### src/rtl/pipe_stage_elastic.sv
// Elastic pipeline stage: valid/ready handshake with optional skid entry,
// synchronous flush and a global stall hold. Head payload is fully registered.
module pipe_stage_elastic #(
    parameter int unsigned WIDTH   = 16,
    parameter bit          SKID_EN = 1'b1
) (
    input  logic             clk,
    input  logic             reset,
    input  logic             stall_pipeline,
    input  logic             flush,
    input  logic             in_valid,
    input  logic [WIDTH-1:0] in_data,
    output logic             in_ready,
    output logic             out_valid,
    output logic [WIDTH-1:0] out_data,
    input  logic             out_ready,
    output logic [1:0]       occupancy
);

    typedef enum logic [1:0] {
        EMPTY = 2'd0,
        FULL  = 2'd1,
        SKID  = 2'd2
    } state_t;

    state_t           state_q, state_d;
    logic [WIDTH-1:0] main_data, skid_data;
    logic             main_valid, skid_valid;
    logic             in_xfer, out_xfer;
    logic             main_load, main_from_skid, skid_load;

    assign main_valid = (state_q != EMPTY);
    assign skid_valid = (state_q == SKID);

    // The skid variant keeps in_ready purely registered; the single-entry
    // variant lets a draining downstream free the slot in the same cycle.
    generate
        if (SKID_EN) begin : g_skid_ready
            assign in_ready = ~skid_valid & ~stall_pipeline & ~flush & ~reset;
        end else begin : g_pass_ready
            assign in_ready = (~main_valid | out_ready) & ~stall_pipeline & ~flush & ~reset;
        end
    endgenerate

    assign in_xfer   = in_valid & in_ready;
    assign out_xfer  = main_valid & out_ready & ~stall_pipeline;
    assign out_valid = main_valid;
    assign out_data  = main_data;
    assign occupancy = {1'b0, main_valid} + {1'b0, skid_valid};

    always_comb begin
        state_d        = state_q;
        main_load      = 1'b0;
        main_from_skid = 1'b0;
        skid_load      = 1'b0;
        if (flush) begin
            state_d = EMPTY;
        end else if (!stall_pipeline) begin
            unique case (state_q)
                EMPTY: begin
                    if (in_xfer) begin
                        state_d   = FULL;
                        main_load = 1'b1;
                    end
                end
                FULL: begin
                    if (in_xfer && out_xfer) begin
                        main_load = 1'b1;
                    end else if (in_xfer && SKID_EN) begin
                        state_d   = SKID;
                        skid_load = 1'b1;
                    end else if (out_xfer) begin
                        state_d = EMPTY;
                    end
                end
                SKID: begin
                    if (out_xfer) begin
                        state_d        = FULL;
                        main_load      = 1'b1;
                        main_from_skid = 1'b1;
                    end
                end
                default: state_d = EMPTY;
            endcase
        end
    end

    always_ff @(posedge clk or posedge reset) begin
        if (reset) begin
            state_q   <= EMPTY;
            main_data <= '0;
            skid_data <= '0;
        end else begin
            state_q <= state_d;
            if (main_load) begin
                main_data <= main_from_skid ? skid_data : in_data;
            end
            if (skid_load) begin
                skid_data <= in_data;
            end
        end
    end

endmodule

### config.mk
export PLATFORM = asap7
export DESIGN_NAME = pipe_stage_elastic
export DESIGN_NICKNAME = d
export VERILOG_FILES = /design/src/rtl/pipe_stage_elastic.sv
export SDC_FILE = /design/constraint.sdc
export NUM_CORES = 1
export LEC_CHECK = 0
export ABC_AREA = 1
export BUFFER_PORTS_ARGS = -buffer_cell BUFx2_ASAP7_75t_R
export CAP_MARGIN = 10
export CORE_ASPECT_RATIO = 1.75
export CORE_UTILIZATION = 40
export CORNER = BC
export CTS_BUF_LIST = BUFx8_ASAP7_75t_R BUFx16f_ASAP7_75t_R
export CTS_CLUSTER_DIAMETER = 15
export DETAILED_ROUTE_END_ITERATION = 8
export PLACE_DENSITY_LB_ADDON = 0.1
export SETUP_SLACK_MARGIN = 50.0
export SYNTH_ARGS = -nofsm -noshare
export SYNTH_HDL_FRONTEND = slang
export SYNTH_SLANG_ARGS = --single-unit
### constraint.sdc
# times in ps, capacitances in fF
create_clock -name clk -period 300 [get_ports clk]
set_input_delay 30 -clock clk [delete_from_list [all_inputs] [get_ports clk]]
set_output_delay 30 -clock clk [all_outputs]
set_load 2 [all_outputs]
Word level (Yosys, flattened, before mapping)
Index checks and enable logic that the tools add are counted.
{"block": "totals", "reg_bits": 34, "latch_bits": 0, "mem_bits_rw": 0, "mem_bits_ro": 0, "input_bits": 22, "out_inout_bits": 20, "elab_cells": 47, "n_memories": 0}
{"block": "op_classes", "addsub": 1, "mul": 0, "div_mod_pow": 0, "order_cmp": 0, "eq_ne": 7, "shifts": 0, "n_mux": 22, "n_bitwise": 10, "reduce_logical": 4}
{"cell": "$mux 16", "n": 1}
{"cell": "$mux 2", "n": 7}
{"cell": "$mux 1", "n": 12}
{"cell": "$and 1x1->1", "n": 6}
{"cell": "$ne 3x3->1 const B", "n": 2}
{"cell": "$pmux 2 s3", "n": 1}
{"cell": "$reduce_and 5->1", "n": 1}
{"cell": "$ne 4x4->1 const B", "n": 1}
{"cell": "$not 1->1", "n": 4}
{"cell": "$ne 3x2->1 const B", "n": 1}
{"cell": "$pmux 1 s3", "n": 1}
{"cell": "$add 1x1->2", "n": 1}
{"cell": "$eq 2x1->1 const B", "n": 1}
{"cell": "$eq 2x2->1 const B", "n": 1}
{"cell": "$logic_not 2->1", "n": 1}
{"cell": "$ne 2x1->1 const B", "n": 1}
{"cell": "$reduce_bool 2->1", "n": 1}
{"cell": "$logic_and 1x1->1", "n": 1}

Depth between registers and ports, before layout
Gate-level depths: netlist of the first run.
{"block": "logic_depth", "depth_word": 11, "mapped_depth": 9, "depth_no_buf": 8}

Least setup slack after synthesis of the first run
OpenSTA, ideal clock, no wires.
{"block": "synth_timing", "path_type": "input port to flip-flop", "start": "input reset", "end": "register skid_data[0]", "setup_time_ps": 15.1, "t_arrival_ps": 218.0, "required_ps": 284.9, "slack_ps": 66.9, "path_stages": 7, "path_buffers": 2, "path_cell_list": "INVx1 -> NAND2x1 -> OR5x1 -> BUFx3 -> BUFx6f -> NOR2x1 -> AOI21x1"}
{"block": "synth_between", "elab_chain_cells": 8, "elab_cells_between_ends": 9, "cone_classes": "mux (5); bitwise (3); reduce/logical (1)"}
{"item": "from (decl)", "line": "8", "source": "input logic reset,"}
{"item": "$not 1->1 (*)", "line": "39", "source": "assign in_ready = ~skid_valid & ~stall_pipeline & ~flush & ~reset;"}
{"item": "$and 1x1->1 (*)", "line": "39"}
{"item": "$and 1x1->1 (*)", "line": "45", "source": "assign in_xfer = in_valid & in_ready;"}
{"item": "$mux 1 or $logic_and 1x1->1 (tied branches)", "line": "69, 67"}
{"item": "$mux 1 (*)", "line": "67", "source": "if (in_xfer && out_xfer) begin"}
{"item": "$mux 1 (*)", "line": "59", "source": "unique case (state_q)"}
{"item": "$mux 1 (*)", "line": "58", "source": "end else if (!stall_pipeline) begin"}
{"item": "$mux 1 (*)", "line": "56", "source": "if (flush) begin"}
{"item": "to (signal assigned)", "line": "99", "source": "skid_data <= in_data;"}
{"item": "to (decl)", "line": "27", "source": "logic [WIDTH-1:0] main_data, skid_data;"}
Every way passes the cells marked *; elsewhere a longest branch is shown, timed or not.
A chain may end at the register's enable or synchronous reset.

Final worst setup path of the first run
{"block": "layout_timing", "start": "register state_q[0]", "end": "register main_data[11] (netlist: out_data[11])"}
{"block": "layout_between", "elab_chain_cells": 11, "elab_cells_between_ends": 22, "cone_classes": "eq/ne (2); mux (10); bitwise (7); reduce/logical (3)"}
{"item": "from (decl)", "line": "26", "source": "state_t state_q, state_d;"}
{"item": "from (signal assigned)", "line": "94", "source": "state_q <= state_d;"}
{"item": "$eq 2x2->1", "line": "33, 59"}
{"item": "$not 1->1", "line": "39"}
{"item": "$and 1x1->1 (3 in series)", "line": "39"}
{"item": "$and 1x1->1", "line": "45"}
{"item": "$logic_and 1x1->1", "line": "67"}
{"item": "$mux 1", "line": "67"}
{"item": "$pmux 1 s3", "line": "59"}
{"item": "$mux 1", "line": "58"}
{"item": "$mux 1", "line": "56"}
{"item": "to (signal assigned)", "line": "96", "source": "main_data <= main_from_skid ? skid_data : in_data;"}
{"item": "to (decl)", "line": "27"}
Parallel ways exist; a longest one is shown, timed or not.

==> flow_summary.ini, run 1 <==
[cts]
numCtsBuffers = 5
hold_buffers = 0
cts_tree = built
cts-htree-levels = 2
worstSkewPairLatency_ps = 36
cts_resized = 0
cts_sinks = 34
cts_setup_buffers = 0
clk_path_buf_depth = 2
cts.clk_slew.worst_paths_ps = 11
clock-root-buffer = BUFx8

[synthesis]
synthArstFlopShare = 1.00
ys_warn_count = 1
syn_inst = 222
synth_area_leaders = DFFASRHQNx1, NOR2x1, INVx1, AO21x1, NAND2x1
synth_ff_type = DFFASRHQNx1
synth_most_common_cell = INVx1
synth_common_cells = INVx1, NOR2x1, DFFASRHQNx1
yosysUniqueCellTypes = 21
yosysTopAreaCellShare = 0.446
postSynthAreaPerCell_sq_um = 0.130
syn-cell-area_sq_um = 28.9
ys_seq_area_frac = 0.446
synth_top_area_cell = DFFASRHQNx1
synth_seq_cells = 34

[cells_and_area]
multiInputGateArea_sq_um = 12.3
seq_area_sq_um = 12.9
fillCellCount = 427
layout-drive-gt1-share = 0.238
layout.nets = 315
area_delta_synth_final_pct = 23.1
stdcell_count = 376
antenna_cells = 0

[timing]
drv_slew = 0
grt_setup_unrepaired = no
worstMarginPinSlew_ps = 102
max_clock_freq_ghz = 4.47
period_minus_slack_ps = 224
skew_ps = 1.71
slew_headroom = 0.682
finalHoldViolCount = 0
fin_crit_sh = 0.746
fin_tns_setup_ps = 0
setup_viol = 0

[route]
dr.first_iter.drc_count = 19
drc = 0
postRouteAntennaNets = 0
totalWireLength_um = 452
via_count = 1879
drt_pass1_iterations = 2
viasPerCell = 5.00
wire_per_inst_um = 1.20

[power]
leakage_nw = 15.4
internal_power_uw = 293
swShare = 0.305
p_seq_frac = 0.410
power_frac_clock = 0.329
p_per_area_nw_per_um2 = 11900
total_switching_power_uw = 129
comb_power_share = 0.261
ir_worst_vdd_mv = 2.82

[hold_path]
hold-path-cell-count = 3
min_path_type = in -> reg

[floorplan]
core_sq_um = 70.5
pin_count = 42
die_height_um = 13.2
die_w_um = 8.42
initial_core_util = 0.409
placementRows = 41
die-area_sq_um = 111

[global_routing]
grt_pass1_vias = 1839
grt_max_degree = 35
grt_overflow_total = 0
grt_pass1_wl_um = 780
grt_usage = 0.0563

[job]
drv_cap = 0

[worst_setup_path]
crit_fanout = 32
crit_required_ps = 321
end_kind = register
cp-start-kind = register
r2r_cells = 8
worst-setup-path-type = reg -> reg
arrival_ps = 245

[placement]
port_buffers = 41
gp_routability_congestion = 0.516
dp.cells = 368
dp_hpwl_um = 344

[outcome]
outcome = completed
power by group through the flow:
| stage | clock network, mW | registers [mW] | logic [mW] |
|---|---|---|---|
| 3_3_place_gp | 0 | 0.175 | 0.111 |
| 4_1_cts | 0.142 | 0.173 | 0.112 |
| 6_report | 0.139 | 0.173 | 0.110 |
| 3_5_place_dp | 0 | 0.176 | 0.111 |
| 5_1_grt | 0.148 | 0.174 | 0.116 |
| 2_1_floorplan | 0 | 0.175 | 0.0784 |
per-layer routing:
metal | GRT usage | share of wire | up-vias | routed length (um)
M1 | - | - | 775 | -
M2 | 0.104 | 0.34 | 989 | 153
M3 | 0.113 | 0.49 | 88 | 223
M4 | 0.0295 | 0.11 | 27 | 50
M5 | 0.0310 | 0.055 | 0 | 25
M6 | 0 | 0 | 0 | 0
M7 | 0 | 0 | - | 0
sequential cells by signal, indices dropped and copies added, names as in the netlist:
signal,count
state_q,2
out_data,16
skid_data,16
cells by family (layout without fill, tap and decap cells):
family | count (synthesis) | after routing | share of synthesized area
AND/OR/NAND/NOR | 66 | 66 | 0.217
AO/OA/AOI/OAI | 59 | 59 | 0.210
other | 1 | 34 | 0.00152
buffers and inverters | 62 | 101 | 0.126
flip-flops | 34 | 34 | 0.446
worst max-delay path, cell delays in order (launching register included):
cell and delay, ps:
DFFASRHQNx1 63, NAND2x2 26, NOR2x2 12, NAND2x2 9
BUFx3 37, NOR2x1 13, AO21x1 19, NOR2x1 8
AO21x2 14
cells in the final DEF (no fill, tap or decap):
cell type | Yosys | layout
NOR2x1 | 37 | 37
INVx2 | 1 | 1
NOR3x1 | 2 | 2
NAND2x1 | 20 | 20
AO21x1 | 22 | 22
AOI21x1 | 9 | 9
OR5x1 | 1 | 1
OA21x2 | 7 | 7
DFFASRHQNx1 | 34 | 34
BUFx3 | 4 | 3
INVx1 | 47 | 49
NOR2x2 | 2 | 2
BUFx2 | 3 | 41
INVx3 | 1 | 2
AO21x2 | 6 | 6
TIEHIx1 | 1 | 34
NAND2x2 | 2 | 2
NAND3x1 | 1 | 1
AND2x2 | 1 | 1
OAI21x1 | 15 | 15
BUFx8 | 0 | 5
area by class of cell:
type,instances,share of cell area
Clock buffer,5,0.0246
Clock inverter,3,0.00451
Multi-Input combinational cell,125,0.346
Timing Repair Buffer,44,0.0915
Tap cell,82,0.0673
Sequential cell,34,0.363
Tie cell,34,0.0418
Inverter,49,0.0615
through the flow:
stage | total power [mW] | hold WS (ps) | util | instance area, sq um | worst slack (ps)
after floorplan | 0.253 | 31.5 | - | 30.3 | 66.9
after global placement | 0.287 | 38.8 | 0.489 | 34.5 | 81.9
after detailed placement | 0.287 | 39.2 | 0.489 | 34.5 | 79.3
after CTS | 0.427 | 6.48 | 0.504 | 35.5 | 77.0
after global routing | 0.438 | 6.64 | 0.504 | 35.5 | 65.0
final | 0.421 | 7.31 | 0.504 | 35.5 | 76.3
final timing paths:
check	end	slack [ps]	start
worst max-delay path	out_data[11]$_DFFE_PP0P_	76	state_q[0]$_DFFE_PP0P_
worst min-delay path	skid_data[5]$_DFFE_PP0P_	7	in_data[5]
worst max register to register	out_data[11]$_DFFE_PP0P_	76	state_q[0]$_DFFE_PP0P_
worst min register to register	skid_data[0]$_DFFE_PP0P_	39	skid_data[0]$_DFFE_PP0P_
max in group asynchronous	out_data[14]$_DFFE_PP0P_	253	reset
min in group asynchronous	skid_data[15]$_DFFE_PP0P_	26	reset
Note: power is estimated with default switching activity, not from simulation.
==> inputs of run 2 (changes only) <==
- clock period: 300 -> 190 ps (I/O delays scaled with it)
==> run 2 against run 1 <==
Effect of this change: via count up 7.1%; utilization up 6.5 points; count of clock-buffer cells in the layout unchanged; non-clock buffer count up 34; wire length up 14%; power up 62%; combinational power up 76%; critical path depth down 1; critical endpoint is now out_data[5]$_DFFE_PP0P_.
==> flow_summary.ini, run 2 (synthesized netlist as in run 1, its figures left out) <==
[outcome]
outcome = completed

[floorplan]
initial_core_util = 0.409
die_height_um = 13.2
pin_count = 42
core_sq_um = 70.5
die-area_sq_um = 111
die_w_um = 8.42
placementRows = 41

[timing]
fin_crit_sh = 0.928
fin_tns_setup_ps = 0
drv_slew = 0
grt_setup_unrepaired = yes
slew_headroom = 0.753
setup_viol = 0
period_minus_slack_ps = 176
worstMarginPinSlew_ps = 79.0
max_clock_freq_ghz = 5.67
finalHoldViolCount = 0
skew_ps = 1.73

[cts]
cts-htree-levels = 2
numCtsBuffers = 5
cts_sinks = 34
cts.clk_slew.worst_paths_ps = 11
worstSkewPairLatency_ps = 36
clock-root-buffer = BUFx8
clk_path_buf_depth = 2
cts_tree = built

[placement]
dp.cells = 378
gp_routability_congestion = 0.519
port_buffers = 41
dp_hpwl_um = 381

[cells_and_area]
layout-drive-gt1-share = 0.373
most-common-layout-cells = BUFx2, INVx1, NOR2x1, DFFASRHQNx1, TIEHIx1
post-route-util = 0.569
stdcell_count = 409
multiInputGateArea_sq_um = 13.2
final_common_cell = BUFx2
fillCellCount = 424
seq_area_sq_um = 12.9
antenna_cells = 0
layout.nets = 349
area_delta_synth_final_pct = 39.0

[route]
wire_per_inst_um = 1.26
dr.first_iter.drc_count = 21
drt_pass1_iterations = 2
viasPerCell = 4.92
postRouteAntennaNets = 0
drc = 0
totalWireLength_um = 517
via_count = 2012

[hold_path]
min_path_type = in -> reg

[worst_setup_path]
cp-start-kind = register
worst-setup-path-type = reg -> reg
crit_fanout = 10
arrival_ps = 207
end_kind = register
crit_required_ps = 221

[job]
drv_cap = 0

[power]
p_per_area_nw_per_um2 = 17000
ir_worst_vdd_mv = 5.02
leakage_nw = 22.4

[global_routing]
grt_pass1_wl_um = 876
grt_pass1_vias = 2014
grt_overflow_total = 0
grt_usage = 0.0629
grt_max_degree = 35
==> run 2: stage by stage <==
stage                     instance area, sq um  total power, mW  setup WS (ps)  hold WS [ps]
after CTS                                 39.4            0.686           13.9          7.80
after floorplan                           31.2            0.401           7.54          20.1
final                                     40.1            0.681           13.8          8.19
after global placement                    36.0            0.457           14.0          34.5
after global routing                      40.1            0.709           7.18          7.75
after detailed placement                  36.0            0.459           14.4          34.9
==> run 2: routing by layer <==
metal | GRT usage | routed length (um) | part of all wire | up-vias
M4 | 0.0241 | 34 | 0.066 | 26
M3 | 0.138 | 277 | 0.54 | 64
M7 | 0 | 0 | 0 | -
M2 | 0.113 | 173 | 0.33 | 1081
M6 | 0 | 0 | 0 | 0
M1 | - | - | - | 841
M5 | 0.0313 | 30 | 0.058 | 0
==> run 2: where the power goes <==
part	internal, mW	switching, mW
combinational	0.0911	0.102
sequential	0.259	0.0129
clock	0.122	0.0933
total	0.473	0.209
==> run 2: repair_timing <==
action,CTS,global route
endpoints found under the hold margin,16,0
gates resized for setup,21,13
hold buffers,16,0
pin swaps,6,4
gates cloned,5,0
setup buffers,2,1
endpoints found under the setup margin,38,38
==> run 2: final timing paths <==
check | cells past startpoint | to | startpoint | slack (ps)
setup / recovery | 7 | out_data[5]$_DFFE_PP0P_ | state_q[0]$_DFFE_PP0P_ | 14
hold / removal | 4 | skid_data[6]$_DFFE_PP0P_ | in_data[6] | 8
setup reg to reg | 7 | out_data[5]$_DFFE_PP0P_ | state_q[0]$_DFFE_PP0P_ | 14
hold reg to reg | 1 | skid_data[3]$_DFFE_PP0P_ | skid_data[3]$_DFFE_PP0P_ | 39
max in group asynchronous | 3 | skid_data[1]$_DFFE_PP0P_ | reset | 155
min in group asynchronous | 3 | state_q[1]$_DFFE_PP0P_ | reset | 13
==> run 2: final cells by class <==
cell class / instances / share of cell area
Clock buffer: 5 / 0.0218
Clock inverter: 2 / 0.00291
Inverter: 49 / 0.0567
Multi-Input combinational cell: 125 / 0.329
Sequential cell: 34 / 0.321
Tap cell: 82 / 0.0596
Tie cell: 34 / 0.0371
Timing Repair Buffer: 78 / 0.172
==> run 2: worst max-delay path: stages, from the launching register on <==
cell         delay (ps)
DFFASRHQNx1          48
BUFx3                22
AO21x1               21
NAND2x1               9
OA21x2               23
BUFx6f               18
NOR2x1               10
AO21x1               16
==> inputs of run 3 (changes only) <==
- MAX_ROUTING_LAYER: not set -> M5
==> run 3 against run 2 <==
Effect of this change: sequential power barely moved; maximum frequency fell by 1.2%; worst hold slack improved by 0.34 ps; largest power group unchanged; utilization rose by 1.9 points; critical path type unchanged; count of clock-buffer cells in the layout rose by 1.
==> flow_summary.ini, run 3 (synthesized netlist as in run 1, its figures left out) <==
[outcome]
outcome = completed

[cts]
cts-htree-levels = 2
cts.clk_slew.worst_paths_ps = 10
clk_path_buf_depth = 2
worstSkewPairLatency_ps = 35
cts_sinks = 34
cts_tree = built
numCtsBuffers = 5
clock-root-buffer = BUFx8

[cells_and_area]
seq_area_sq_um = 12.9
multiInputGateArea_sq_um = 13.5
final_common_cell = BUFx2
fin_area_sq_um = 41.5
area_delta_synth_final_pct = 43.8
layout.nets = 357
layout-drive-gt1-share = 0.401
stdcell_count = 416
antenna_cells = 0
most-common-layout-cells = BUFx2, INVx1, DFFASRHQNx1, TIEHIx1, NOR2x1
fillCellCount = 429

[worst_setup_path]
critPathMaxStageDelay_ps = 48
critPathMostFrequentCell = AO21x1
arrival_ps = 210
cp_cell_sequence = BUFx3 > AO21x1 > NAND2x1 > OA21x2 > BUFx6f > NOR2x1 > AO21x1
cp-start-kind = register
end_kind = register
cp_slowest_cell = DFFASRHQNx1
crit_required_ps = 221
critPathBufInv = 2
crit_fanout = 7
worst-setup-path-type = reg -> reg
critical-path-top-delay-family = compound AO/OA/AOI/OAI gates

[placement]
placed_area_sq_um = 35.9
port_buffers = 41
dp.cells = 377
dp_hpwl_um = 374
gp_routability_congestion = 0.545

[route]
drt_pass1_iterations = 2
dr.first_iter.drc_count = 12
viasPerCell = 4.92
via_count = 2048
drc = 0
postRouteAntennaNets = 0
wire_per_inst_um = 1.28
totalWireLength_um = 533

[power]
leakage_nw = 24.3
ir_worst_vdd_mv = 5.76
p_per_area_nw_per_um2 = 16900

[timing]
period_minus_slack_ps = 178
hold_slack_ps = 8.53
finalHoldViolCount = 0
slew_headroom = 0.753
fin_tns_setup_ps = 0
fin_crit_sh = 0.939
drv_slew = 0
worstMarginPinSlew_ps = 79.2
setup_viol = 0
grt_setup_unrepaired = yes
skew_ps = 1.28
max_clock_freq_ghz = 5.60

[floorplan]
core_sq_um = 70.5
die_height_um = 13.2
pin_count = 42
die-area_sq_um = 111
initial_core_util = 0.409
die_w_um = 8.42
placementRows = 41

[global_routing]
grt_use_m4 = 0.0203
grt_max_degree = 35
grt.m2_usage = 0.128
grt_pass1_vias = 2030
busiest_layer = M3
grt_pass1_wl_um = 911
use_m3 = 0.144
grt_overflow_total = 0
grt_usage = 0.0856

[hold_path]
min_path_type = in -> reg

[job]
drv_cap = 0
run 3: metrics by stage:
stage | util | power, mW | setup slack [ps]
after floorplan | - | 0.401 | 7.54
after global placement | 0.509 | 0.457 | 11.9
after detailed placement | 0.509 | 0.458 | 12.1
after CTS | 0.581 | 0.703 | 13.0
after global routing | 0.588 | 0.725 | 5.00
final | 0.588 | 0.699 | 11.6
run 3: cell type report:
class,instances,area share
Timing Repair Buffer,86,0.189
Sequential cell,34,0.311
Tap cell,82,0.0576
Inverter,49,0.0555
Tie cell,34,0.0358
Clock buffer,6,0.0253
Multi-Input combinational cell,125,0.326
run 3: final timing paths:
check	startpoint	to	slack, ps	cells after the start
setup / recovery	state_q[0]$_DFFE_PP0P_	out_data[6]$_DFFE_PP0P_	12	7
hold / removal	in_data[6]	skid_data[6]$_DFFE_PP0P_	9	4
setup reg to reg	state_q[0]$_DFFE_PP0P_	out_data[6]$_DFFE_PP0P_	12	7
hold reg to reg	skid_data[3]$_DFFE_PP0P_	skid_data[3]$_DFFE_PP0P_	39	1
max in group asynchronous	reset	out_data[5]$_DFFE_PP0P_	153	3
min in group asynchronous	reset	skid_data[4]$_DFFE_PP0P_	14	3
run 3: metal layers:
metal,wire (um),vias to the layer above
M7,0,-
M6,0,0
M5,20,0
M4,29,25
M3,297,62
M2,185,1105
M1,-,856
run 3: what timing repair did:
item                                    in CTS  in global routing
gates resized for setup                     36                 11
endpoints found under the setup margin      38                 38
endpoints found under the hold margin       16                  0
pin swaps                                    6                  4
hold buffers                                16                  0
gates cloned                                 5                  2
setup buffers                               10                  0
run 3: power by group:
group	switching (mW)	total (mW)	internal [mW]
Sequential	0.0130	0.273	0.260
Clock	0.0869	0.229	0.142
Combinational	0.104	0.197	0.0933
Total	0.204	0.699	0.495
run 3: tightest hold or removal path: stages:
cell,delay (ps)
BUFx2,10
BUFx2,12
INVx1,7
OAI21x1,7
